## config.mk

```make
export PLATFORM = asap7
export DESIGN_NAME = stream_mux_rr
export DESIGN_NICKNAME = d
export VERILOG_FILES = /design/src/rtl/mux_pkg.sv /design/src/rtl/rr_arbiter.sv /design/src/rtl/stream_mux_rr.sv
export SDC_FILE = /design/constraint.sdc
export NUM_CORES = 1
export LEC_CHECK = 0
export BUFFER_PORTS_ARGS = -buffer_cell BUFx2_ASAP7_75t_R
export CAP_MARGIN = 40
export CORE_MARGIN = 1.2
export CORE_UTILIZATION = 45
export CORNER = TC
export CTS_BUF_LIST = BUFx2_ASAP7_75t_R
export CTS_CLUSTER_SIZE = 28
export DETAILED_ROUTE_END_ITERATION = 7
export PLACE_DENSITY = 0.87
export SYNTH_ARGS = -nofsm -noshare
export SYNTH_HDL_FRONTEND = slang
export SYNTH_SLANG_ARGS = --single-unit
```

## constraint.sdc

```tcl
# times in ps, capacitances in fF
create_clock -name clk_i -period 240 [get_ports clk_i]
set_input_delay 36 -clock clk_i [delete_from_list [all_inputs] [get_ports clk_i]]
set_output_delay 36 -clock clk_i [all_outputs]
set_load 2 [all_outputs]
```

## src/rtl/mux_pkg.sv

```systemverilog
// Shared types and helpers for the registered round-robin stream mux.
package mux_pkg;

  typedef enum logic {
    MUX_FIXED = 1'b0,
    MUX_RR    = 1'b1
  } mux_mode_e;

  // Successor of a channel index in a ring of n channels.
  function automatic int unsigned next_rr_ptr(input int unsigned ptr, input int unsigned n);
    return (ptr + 1 >= n) ? 0 : ptr + 1;
  endfunction

endpackage

```

## src/rtl/rr_arbiter.sv

```systemverilog
// Round-robin arbiter: picks the first requester at or after the pointer, wrapping N-1 -> 0.
// The pointer advances past the winner only when en_i confirms the grant was taken.
module rr_arbiter
  import mux_pkg::*;
#(
  parameter int N    = 2,
  parameter int SELW = $clog2(N)
) (
  input  logic            clk_i,
  input  logic            rst_ni,
  input  logic [N-1:0]    req_i,
  input  logic            en_i,
  output logic [SELW-1:0] grant_o,
  output logic            grant_vld_o
);

  logic [SELW-1:0] r_ptr;
  logic [SELW:0]   w_k;

  // ptr < N and offset < N, so one conditional subtract gives the modulo.
  always_comb begin
    grant_o     = '0;
    grant_vld_o = 1'b0;
    w_k         = '0;
    for (int i = 0; i < N; i++) begin
      w_k = {1'b0, r_ptr} + (SELW+1)'(i);
      if (w_k >= (SELW+1)'(N)) w_k = w_k - (SELW+1)'(N);
      if (!grant_vld_o && req_i[w_k[SELW-1:0]]) begin
        grant_o     = w_k[SELW-1:0];
        grant_vld_o = 1'b1;
      end
    end
  end

  always_ff @(posedge clk_i) begin
    if (!rst_ni) begin
      r_ptr <= '0;
    end else if (en_i && grant_vld_o) begin
      r_ptr <= SELW'(next_rr_ptr(int'(grant_o), N));
    end
  end

endmodule

```

## src/rtl/stream_mux_rr.sv

```systemverilog
// N:1 valid/ready stream mux with fixed-select or round-robin grant and one output register.
// One cycle latency, full throughput; a stalled output register blocks every input.
module stream_mux_rr
  import mux_pkg::*;
#(
  parameter int W    = 8,
  parameter int N    = 2,
  parameter int SELW = $clog2(N)
) (
  input  logic            clk_i,
  input  logic            rst_ni,
  input  logic            mode_i,
  input  logic [SELW-1:0] sel_i,
  input  logic [N*W-1:0]  in_data_i,
  input  logic [N-1:0]    in_valid_i,
  output logic [N-1:0]    in_ready_o,
  output logic [W-1:0]    out_data_o,
  output logic            out_valid_o,
  input  logic            out_ready_i,
  output logic [SELW-1:0] out_ch_o
);

  logic [W-1:0]    r_dat;
  logic            r_vld;
  logic [SELW-1:0] r_ch;

  mux_mode_e       w_mode;
  logic            w_load_en;
  logic [SELW-1:0] w_gnt;
  logic            w_gnt_vld;
  logic [SELW-1:0] w_arb_gnt;
  logic            w_arb_vld;
  logic            w_xfer;

  assign w_mode    = mux_mode_e'(mode_i);
  assign w_load_en = !r_vld || out_ready_i;

  rr_arbiter #(
    .N    (N),
    .SELW (SELW)
  ) u_arb (
    .clk_i       (clk_i),
    .rst_ni      (rst_ni),
    .req_i       (in_valid_i),
    .en_i        (w_xfer && (w_mode == MUX_RR)),
    .grant_o     (w_arb_gnt),
    .grant_vld_o (w_arb_vld)
  );

  // sel_i can name a channel that does not exist when N is not a power of two.
  always_comb begin
    w_gnt     = '0;
    w_gnt_vld = 1'b0;
    if (w_mode == MUX_FIXED) begin
      w_gnt     = sel_i;
      w_gnt_vld = (int'(sel_i) < N);
    end else begin
      w_gnt     = w_arb_gnt;
      w_gnt_vld = w_arb_vld;
    end
  end

  always_comb begin
    in_ready_o = '0;
    if (rst_ni && w_gnt_vld && w_load_en) in_ready_o[w_gnt] = 1'b1;
  end

  assign w_xfer = |(in_valid_i & in_ready_o);

  always_ff @(posedge clk_i) begin
    if (!rst_ni) begin
      r_vld <= 1'b0;
      r_dat <= '0;
      r_ch  <= '0;
    end else if (w_xfer) begin
      r_vld <= 1'b1;
      r_dat <= in_data_i[w_gnt*W +: W];
      r_ch  <= w_gnt;
    end else if (out_ready_i) begin
      r_vld <= 1'b0;
    end
  end

  assign out_data_o  = r_dat;
  assign out_valid_o = r_vld;
  assign out_ch_o    = r_ch;

endmodule
```

* Word level (Yosys, flattened, before mapping)
Cells that the tools add are included.
** Word-level totals
- Bits in registers :: 11
- Latch bits :: 0
- Bits in writable memories :: 0
- Memory bits (read-only) :: 0
- Input bits :: 23
- Output and inout bits :: 12
- Word-level logic and storage cells :: 46
- Memories kept :: 0
** Operators by class
- Add/subtract/negate cells :: 4
- Multipliers :: 0
- Div/mod/pow operators :: 0
- Order comparisons :: 7
- Equality and inequality tests :: 0
- Shift operators :: 1
- Multiplexer cells :: 18
- Bitwise operators :: 1
- Reduce and logical (&&, ||, !) cells :: 11
** Operators by type and width (count)
- $mux W1 :: 16
- $shiftx A16 B5 Y8 :: 1
- $logic_and A1 B1 Y1 :: 6
- $lt A1 B2 Y1 const B :: 3
- $add A1 B1 Y2 const B :: 2
- $ge A2 B2 Y1 const B :: 2
- $and A2 B2 Y2 :: 1
- $ge A1 B2 Y1 const B :: 1
- $logic_not A1 Y1 :: 2
- $mux W2 :: 1
- $reduce_bool A2 Y1 :: 1
- $reduce_or A2 Y1 :: 1
- $sub A1 B1 Y1 const B :: 2
- $demux W1 S1 :: 1
- $ge A1 B1 Y1 const B :: 1
- $logic_or A1 B1 Y1 :: 1

* Depth between registers and ports, before layout
Gate-level depths: netlist of the first run.
- Word-level depth :: 18
- Mapped depth :: 6
- Gate-level depth less buffers :: 4

* Cells and area by module
From an unflattened synthesis of the first run, not the netlist that was laid out.
** Unflattened totals
- Cell total of the unflattened synthesis :: 83
- Area, all modules :: 9.696 µm²
** Modules (own cells, without submodules)
- stream_mux_rr :: instances 1, cells each 76, area each 8.850 µm²
- rr_arbiter :: instances 1, cells each 7, area each 0.846 µm²

* Worst setup path before layout of the first run
Ideal clock, no wire load.
- Path kind :: register to output
- Start :: register u_arb.r_ptr
- End :: output in_ready_o[1]
- Arrival :: 186.1 ps
- Slack :: 17.9 ps
- Stages on the path, launching flop included :: 6
- Cells stage by stage :: DFFHQNx1 -> NAND2x1 -> AO22x2 -> BUFx6f -> BUFx6f -> AND4x1
** On the way
- Longest elaborated chain between the ends :: 14
- Elaborated cells between the ends (all ways) :: 27
** Ends and longest elaborated chain
- start: declaration :: RTL line rr_arbiter.sv:17 : logic [SELW-1:0] r_ptr;
- start signal: assignment :: RTL line rr_arbiter.sv:39 : r_ptr <= SELW'(next_rr_ptr(int'(grant_o), N));
- $ge A1 B2 Y1 or $sub A1 B1 Y1 (tied branches) :: RTL line rr_arbiter.sv:27 : if (w_k >= (SELW+1)'(N)) w_k = w_k - (SELW+1)'(N);
- $mux W1 :: RTL line rr_arbiter.sv:27
- $mux W1 (not written as such) (2 in series) :: RTL line rr_arbiter.sv:28 : if (!grant_vld_o && req_i[w_k[SELW-1:0]]) begin
- $mux W1 :: RTL line rr_arbiter.sv:28
- $logic_not A1 Y1 :: RTL line rr_arbiter.sv:28
- $logic_and A1 B1 Y1 :: RTL line rr_arbiter.sv:28
- $mux W1 :: RTL line rr_arbiter.sv:28
- $mux W1 :: RTL line stream_mux_rr.sv:54 : if (w_mode == MUX_FIXED) begin
- $lt A1 B2 Y1 (not written as such) or $ge A1 B1 Y1 (tied branches) :: RTL line stream_mux_rr.sv:65 : if (rst_ni && w_gnt_vld && w_load_en) in_ready_o[w_gnt] = 1'b1;
- $logic_and A1 B1 Y1 (not written as such) :: RTL line stream_mux_rr.sv:65
- $mux W1 (not written as such) :: RTL line stream_mux_rr.sv:65
- $demux W1 S1 :: RTL line stream_mux_rr.sv:65
- $mux W2 (*) :: RTL line stream_mux_rr.sv:65
- end: declaration :: RTL line stream_mux_rr.sv:16 : output logic [N-1:0] in_ready_o,
Every way passes the cells marked *; elsewhere a longest branch is shown, timed or not. The select of a mux whose other input is x is not followed.

* Worst setup path after layout of the first run
- Start :: register u_arb.r_ptr
- End :: output in_ready_o[0]
The elaborated chain is that of the path after synthesis.

==> flow_summary.ini, run 1 <==
[outcome]
status = complete, no violations

[pwr]
leakage_nw = 10.76
ir_drop_mv = 3.729
p_per_area_mw_per_mm2 = 10310

[synth]
synth-simple-area-share_pct = 20.93
yosysWarnings = 1
synth_area_leaders = DFFHQNx1 (31%), AOI221x1 (16%), OA211x2 (9.1%), INVx1 (8.9%), NAND2x1 (7.6%)
synthArstFlopShare_pct = 0
synthAdderAreaFrac_pct = 0
synthFlopType = DFFHQNx1
syn-num-nets = 104
yosys.cell_count.top_type = INVx1
synth_top_area_cell = DFFHQNx1
synth_comb_area_leader = compound AO/OA/AOI/OAI gates
yosys-top-cells-count = INVx1 (21), DFFHQNx1 (11), NAND2x1 (9)
syn_inst = 81
ys_types = 20
synth_compound_area_share_pct = 34.79
avgSynthCellArea_um2 = 0.1273
syn_area_um2 = 10.31
yosysTopAreaCellShare_pct = 31.12
ys_seq_area_share_pct = 31.12
synth_xor_area_share_pct = 0
synth-seq-cells = 11

[cells_and_area]
nNetsFinal = 143
final_core_utilization_pct = 64.84
drive_gt1_share_pct = 49.58
antennaDiodeCount = 0
syn_to_final_growth_pct = 35.64

[critical_path]
path_class = reg -> out
timing.critical_path.mode_cell = BUFx3
crit_required_ps = 204
slowest_delay_ps = 59
path_cells = NAND2x1 > BUFx3 > AOI22x1 > AND4x1 > BUFx3
critPathLaunchType = flop
cp-end-kind = output pin
cp.arrival_ps = 200
path_max_fanout = 2
cp_slowest_cell = DFFHQNx1

[sta]
timing.fmax_mhz = 4242
slew_violations = 0
worstMarginPinSlew_ps = 88.61
finClkSkew_ps = 2.146
finalSetupViolCount = 0
slew_headroom_pct = 72.31
hold_viol_final = 0
fin_tns_setup_ps = 0
timing.final.crit_share_pct = 98.22
fin_crit_ps = 235.7
rsz0062_at_grt = yes
fin_ws_ps = 4.277

[run]
cap_violations = 0

[route]
avgRoutedWirePerCell_um = 1.471
drtAntennaViolNets = 0
via_per_inst = 5.641
drc = 0
vias = 863
drt_iter0_drc = 43
routed_wl_um = 225
firstDrtPassIters = 2

[placement]
io_buffers = 34
routabilityCongestion = 0.4617
place_ws_ps = 30.24
dpl.hpwl_um = 181.9

[clock_network]
path_clk_slew_ps = 21
clock-sinks = 11
clock-root-buffer = BUFx2
clkLatencyLatePin_ps = 40
cts_tree = built
cts_hold_buf = 0
cts.path.max_buffers = 2
htree_num_levels = 1
cts_made_buffers = 3

[global_routing]
grt_pass1_wl_um = 374
grt_max_degree = 17
grt_usage_pct = 5.789
overflow = 0
grt_pass1_vias = 883

[floorplan]
fp.dieArea_um2 = 51.64
start_util_pct = 47.80
std_cell_rows = 17
core_um2 = 21.56
die_w_um = 7.186
chipHeight_um = 7.186
ios = 35

[hold_path]
hp-class = in -> reg
sequential cells by signal, summed over array words and instances (netlist names):
register / cells
out_ch_o: 1
out_data_o: 8
out_valid_o: 1
u_arb.r_ptr: 1
critical path, delay by kind of cell (launching register included):
| kind | cells | cell delay [ps] |
|---|---|---|
| buffers and inverters | 2 | 40 |
| and+or+nand+nor | 2 | 46 |
| AOI/OAI and AO/OA | 1 | 13 |
| DFF | 1 | 59 |
power breakdown:
part / internal (mW) / switching, mW / total, mW
Clock: 0.0169 / 0.0182 / 0.0351
Combinational: 0.0225 / 0.0230 / 0.0455
Sequential: 0.0604 / 0.00312 / 0.0636
metal layers:
layer	vias to the layer above	wire, µm	global-route usage [%]
M2	440	83	11.06
M1	354	-	-
M6	0	0	0
M7	-	0	0
M4	19	24	3.194
M5	0	15	3.196
M3	50	102	11.03
per-stage QoR:
stage / hold slack, ps / power, mW / instance area (µm²) / instances
4_1_cts: 19.87 / 0.1438 / 13.87 / 152
6_report: 20.82 / 0.1442 / 13.98 / 153
2_1_floorplan: 39.09 / 0.09525 / 10.31 / 81
5_1_grt: 19.07 / 0.1501 / 13.98 / 153
3_3_place_gp: 61.09 / 0.1093 / 13.49 / 147
3_5_place_dp: 60.83 / 0.1100 / 13.49 / 147
cells by family (layout without fill, tap and decap cells):
group,Yosys count,count (layout)
compound gates,24,24
buf+inv,24,62
simple gates,22,22
flops,11,11
area by class of cell:
type	instances	area, µm²
clock buffer	4	0.2916
fill	144	7.582
inverter	21	0.9185
multi-input combinational	46	5.745
sequential	11	3.208
tap	34	0.9914
timing repair buffer	37	2.829
layout by cell type, fill, tap and decap left out, types with 2 or more instances in the layout:
cell,Yosys,final
AOI221x1,8,8
NAND2x1,9,9
OA211x2,8,8
AND4x1,3,3
OR2x2,3,3
BUFx3,0,4
DFFHQNx1,11,11
AOI21x1,2,2
BUFx2,0,36
INVx1,21,21
AND2x4,2,2
AO21x1,2,2
path summary, 6_finish.rpt:
check / start / end / slack [ps] / cells past startpoint
min: rst_ni / u_arb.r_ptr$_SDFFE_PN0P_ / 21 / 2
min reg2reg: out_data_o[5]$_SDFFE_PN0P_ / out_data_o[5]$_SDFFE_PN0P_ / 61 / 1
max: u_arb.r_ptr$_SDFFE_PN0P_ / in_ready_o[0] / 4 / 5
max reg2reg: out_valid_o$_SDFFE_PN0P_ / out_data_o[6]$_SDFFE_PN0P_ / 38 / 4
what timing repair did:
item | in CTS | in global routing
endpoints found under the setup margin | 1 | 1
gates cloned | 0 | 0
setup buffers | 1 | 1
gates resized for setup | 0 | 2
pin swaps | 1 | 4
Power figures use the tool's default switching activity.
==> run 2: changes to the inputs <==
==> constraint.sdc (replaced) <==
# times in ps, capacitances in fF
create_clock -name clk_i -period 240 [get_ports clk_i]
set_input_delay 60 -clock clk_i [delete_from_list [all_inputs] [get_ports clk_i]]
set_output_delay 60 -clock clk_i [all_outputs]
set_load 2 [all_outputs]
==> flow_summary.ini, run 2 (synthesized netlist as in run 1, its figures left out) <==
[outcome]
status = finished with violations
violations = negative setup slack

[placement]
post-place-cells = 150
io_buffers = 34
routabilityCongestion = 0.4713
dpl.hpwl_um = 186.6
dpl_cell_area_um2 = 13.75

[route]
avgRoutedWirePerCell_um = 1.494
vias = 863
drc = 0
via_per_inst = 5.532
firstDrtPassIters = 4
routed_wl_um = 233
drt_iter0_drc = 24
drtAntennaViolNets = 0

[cells_and_area]
n_fill_cell = 119
drive_gt1_share_pct = 50.82
largest_reg_flops = 8
syn_to_final_growth_pct = 39.04
final_common_cell = BUFx2
final_cell_mix = BUFx2 (36), INVx1 (21), DFFHQNx1 (11), NAND2x1 (9)
antennaDiodeCount = 0
nNetsFinal = 146
final_core_utilization_pct = 66.46
layout.cells.non_filler = 156
stdcell_area_um2 = 14.33

[critical_path]
path_class = reg -> out
cp-end-kind = output pin
crit_required_ps = 180
critPathLaunchType = flop
path_max_fanout = 2
r2r_cells = 6
cp.arrival_ps = 194

[sta]
slew_violations = 0
timing.fmax_mhz = 3938
timing.final.crit_share_pct = 105.8
worstMarginPinSlew_ps = 95.00
hold_slack_ps = 45.53
slew_headroom_pct = 70.31
fin_ws_ps = -13.94
finClkSkew_ps = 2.518
fin_crit_ps = 253.9
rsz0062_at_grt = yes
hold_viol_final = 0
finalSetupViolCount = 2

[floorplan]
start_util_pct = 47.80
fp.dieArea_um2 = 51.64
die_w_um = 7.186
std_cell_rows = 17
core_um2 = 21.56
ios = 35
chipHeight_um = 7.186

[clock_network]
path_clk_slew_ps = 22
cts.path.max_buffers = 2
cts_made_buffers = 3
cts_hold_buf = 0
htree_num_levels = 1
clock-sinks = 11
cts_tree = built
clkLatencyLatePin_ps = 40
clock-root-buffer = BUFx2

[global_routing]
grt_usage_pct = 6.162
grt_pass1_vias = 960
grt_pass1_wl_um = 403
overflow = 0
grt_max_degree = 18

[pwr]
leakage_nw = 11.28
ir_drop_mv = 3.815
p_per_area_mw_per_mm2 = 10190
finalPower_uw = 146.1

[run]
cap_violations = 0

[hold_path]
hp-class = in -> reg
min_path_cells = 2
-- run 2: cell count changes in the layout (fill, tap and decap cells not counted), sizes merged --
cell,change
BUF,+3
-- run 2: worst max-delay path, stage by stage (launching register included) --
cell and delay, ps:
DFFHQNx1 58, NAND2x1 20, AO22x2 25, AND4x1 29
BUFx3 20
-- run 2: layer usage --
| metal | wire length [µm] | track usage (%) | share of wire, % | vias to the layer above |
|---|---|---|---|---|
| M6 | 0 | 0 | 0 | 0 |
| M3 | 108 | 11.97 | 46 | 62 |
| M7 | 0 | 0 | 0 | - |
| M4 | 30 | 3.358 | 13 | 16 |
| M1 | - | - | - | 360 |
| M5 | 11 | 2.691 | 4.7 | 0 |
| M2 | 82 | 12.17 | 35 | 425 |
-- run 2: worst paths after layout --
| path | from | end | slack (ps) |
|---|---|---|---|
| setup reg to reg | u_arb.r_ptr$_SDFFE_PN0P_ | out_data_o[0]$_SDFFE_PN0P_ | 23 |
| hold reg to reg | out_data_o[3]$_SDFFE_PN0P_ | out_data_o[3]$_SDFFE_PN0P_ | 61 |
| hold / removal | rst_ni | u_arb.r_ptr$_SDFFE_PN0P_ | 46 |
| setup / recovery | u_arb.r_ptr$_SDFFE_PN0P_ | in_ready_o[1] | -14 |
-- run 2: final cells by class --
type                       instances  area [µm²]  share of cell area (%)
tap                               34      0.9914                   6.918
clock buffer                       4      0.2916                   2.035
sequential                        11       3.208                   22.38
multi-input combinational         46       5.832                   40.69
timing repair buffer              40       3.091                   21.57
inverter                          21      0.9185                   6.409
-- run 2: power breakdown --
group          leakage [nW]  switching (mW)  internal (mW)
logic                  8.53          0.0236         0.0238
clock network         0.273          0.0182         0.0169
registers              2.48         0.00309         0.0604
-- run 2: per-stage QoR --
step | TNS [ps] | setup slack (ps)
2_1_floorplan | 0 | 1.642
3_3_place_gp | 0 | 3.343
3_5_place_dp | -0.1160 | -0.1160
4_1_cts | -17.98 | -16.59
5_1_grt | -31.11 | -20.97
6_report | -16.75 | -13.94
-- run 2: timing repair --
action / 4_1_cts / 5_1_grt
resized for setup: 3 / 0
setup buffers: 2 / 0
pin swaps: 4 / 1
cloned: 0 / 0
endpoints found under the setup margin: 2 / 2
endpoints found under the hold margin: 0 / 0
==> run 3: changes to the inputs <==
--- a/config.mk
+++ b/config.mk
@@ -13,7 +13,7 @@
 export CTS_BUF_LIST = BUFx2_ASAP7_75t_R
 export CTS_CLUSTER_SIZE = 28
 export DETAILED_ROUTE_END_ITERATION = 7
-export PLACE_DENSITY = 0.87
+export PLACE_DENSITY = 0.83
 export SYNTH_ARGS = -nofsm -noshare
 export SYNTH_HDL_FRONTEND = slang
 export SYNTH_SLANG_ARGS = --single-unit
==> constraint.sdc (replaced) <==
# times in ps, capacitances in fF
create_clock -name clk_i -period 330 [get_ports clk_i]
set_input_delay 82.5 -clock clk_i [delete_from_list [all_inputs] [get_ports clk_i]]
set_output_delay 82.5 -clock clk_i [all_outputs]
set_load 2 [all_outputs]
==> flow_summary.ini, run 3 (synthesized netlist as in run 1, its figures left out) <==
[outcome]
status = complete, no violations

[cells_and_area]
largest_reg_flops = 8
final_cell_mix = BUFx2 (38), INVx1 (21), DFFHQNx1 (11), NAND2x1 (9)
layout.cells.non_filler = 151
syn_to_final_growth_pct = 33.10
antennaDiodeCount = 0
multi_input_area_um2 = 5.745
drive_gt1_share_pct = 48.72
final_common_cell = BUFx2
nNetsFinal = 141
stdcell_area_um2 = 13.72
register_area_um2 = 3.208
n_fill_cell = 122

[clock_network]
cts_tree = built
htree_num_levels = 1
clock-sinks = 11
cts.path.max_buffers = 2
cts_hold_buf = 0
clock-root-buffer = BUFx2
path_clk_slew_ps = 20
cts_resized = 0
cts_made_buffers = 3
clkLatencyLatePin_ps = 40
cts_setup_buffers = 0

[critical_path]
path_cells = NAND2x1 > AO22x2 > AND4x1 > BUFx2
path_max_fanout = 3
cp.arrival_ps = 211
cp-end-kind = output pin
slowest_delay_ps = 65
critPathLaunchType = flop
cp_slowest_cell = DFFHQNx1
path_class = reg -> out
crit_required_ps = 248

[global_routing]
grt_usage_pct = 5.704
grt_pass1_vias = 899
grt_max_degree = 18
grt_pass1_wl_um = 379
overflow = 0

[sta]
hold_viol_final = 0
rsz0062_at_grt = no
fin_crit_ps = 293.8
timing.final.crit_share_pct = 89.04
finClkSkew_ps = 2.575
hold_slack_ps = 60.62
worstMarginPinSlew_ps = 89.88
finalSetupViolCount = 0
fin_tns_setup_ps = 0
slew_headroom_pct = 71.91
slew_violations = 0
timing.fmax_mhz = 3403
fin_ws_ps = 36.17

[pwr]
combPwrFrac_pct = 30.9
p_int_uw = 71.55
power_frac_clock_pct = 24.1
power_frac_seq_pct = 45.1
p_switching_uw = 31.33
p_sw_share_pct = 30.45
p_per_area_mw_per_mm2 = 7499
leakage_nw = 10.29
ir_drop_mv = 2.718

[floorplan]
std_cell_rows = 17
core_um2 = 21.56
die_w_um = 7.186
start_util_pct = 47.80
fp.dieArea_um2 = 51.64
chipHeight_um = 7.186
ios = 35

[route]
drc = 0
drtAntennaViolNets = 0
avgRoutedWirePerCell_um = 1.503
vias = 846
routed_wl_um = 227
drt_iter0_drc = 13
firstDrtPassIters = 4
via_per_inst = 5.603

[placement]
dpl_cell_area_um2 = 13.43
place_ws_ps = 40.89
routabilityCongestion = 0.5014
post-place-cells = 147
io_buffers = 34
dpl.hpwl_um = 176.8

[run]
cap_violations = 0

[hold_path]
hp-class = reg -> reg
-- run 3: changes by cell type in the layout (fill, tap and decap cells not counted) --
cell / delta
BUFx2: +2
BUFx3: -6
BUFx6f: -1
OR2x2: +1
OR2x6: -1
-- run 3: layout make-up --
cell class	instances	share of cell area, %
flip-flops and latches	11	23.38
repair buffers	35	18.70
well taps	34	7.226
multi-input cells	46	41.87
inverters	21	6.695
clock buffers	4	2.125
-- run 3: final timing paths --
path / start / slack [ps] / to / cells past startpoint
worst min-delay path: out_data_o[6]$_SDFFE_PN0P_ / 61 / out_data_o[6]$_SDFFE_PN0P_ / 1
worst max register to register: u_arb.r_ptr$_SDFFE_PN0P_ / 106 / out_data_o[1]$_SDFFE_PN0P_ / 5
worst max-delay path: u_arb.r_ptr$_SDFFE_PN0P_ / 36 / in_ready_o[1] / 4
worst min register to register: out_data_o[6]$_SDFFE_PN0P_ / 61 / out_data_o[6]$_SDFFE_PN0P_ / 1
-- run 3: power by group through the flow --
stage	registers [mW]	logic (mW)	clock network (mW)
floorplan	0.0475	0.0217	0
global placement	0.0477	0.0315	0
detailed placement	0.0478	0.0319	0
CTS	0.0463	0.0320	0.0254
global route	0.0466	0.0336	0.0265
finish	0.0464	0.0318	0.0248
-- run 3: critical path: cells and delay by family (launching register included) --
kind / cells / cell delay, ps
DFF: 1 / 65
and+or+nand+nor: 2 / 56
AOI/OAI and AO/OA: 1 / 28
buffers and inverters: 1 / 22
-- run 3: per-layer routing --
layer | track usage (%) | part of all wire [%] | vias to the layer above | routed length (µm)
M1 | - | - | 350 | -
M2 | 11.35 | 37 | 423 | 85
M3 | 11.47 | 45 | 49 | 102
M4 | 2.129 | 8.8 | 24 | 20
M5 | 2.860 | 7.5 | 0 | 17
M6 | 0 | 0 | 0 | 0
M7 | 0 | 0 | - | 0
-- run 3: stage by stage --
step	power (mW)	utilization [%]
global placement	0.07926	62.27
CTS	0.1038	63.62
detailed placement	0.07969	62.27
floorplan	0.06928	-
global route	0.1067	63.62
finish	0.1029	63.62
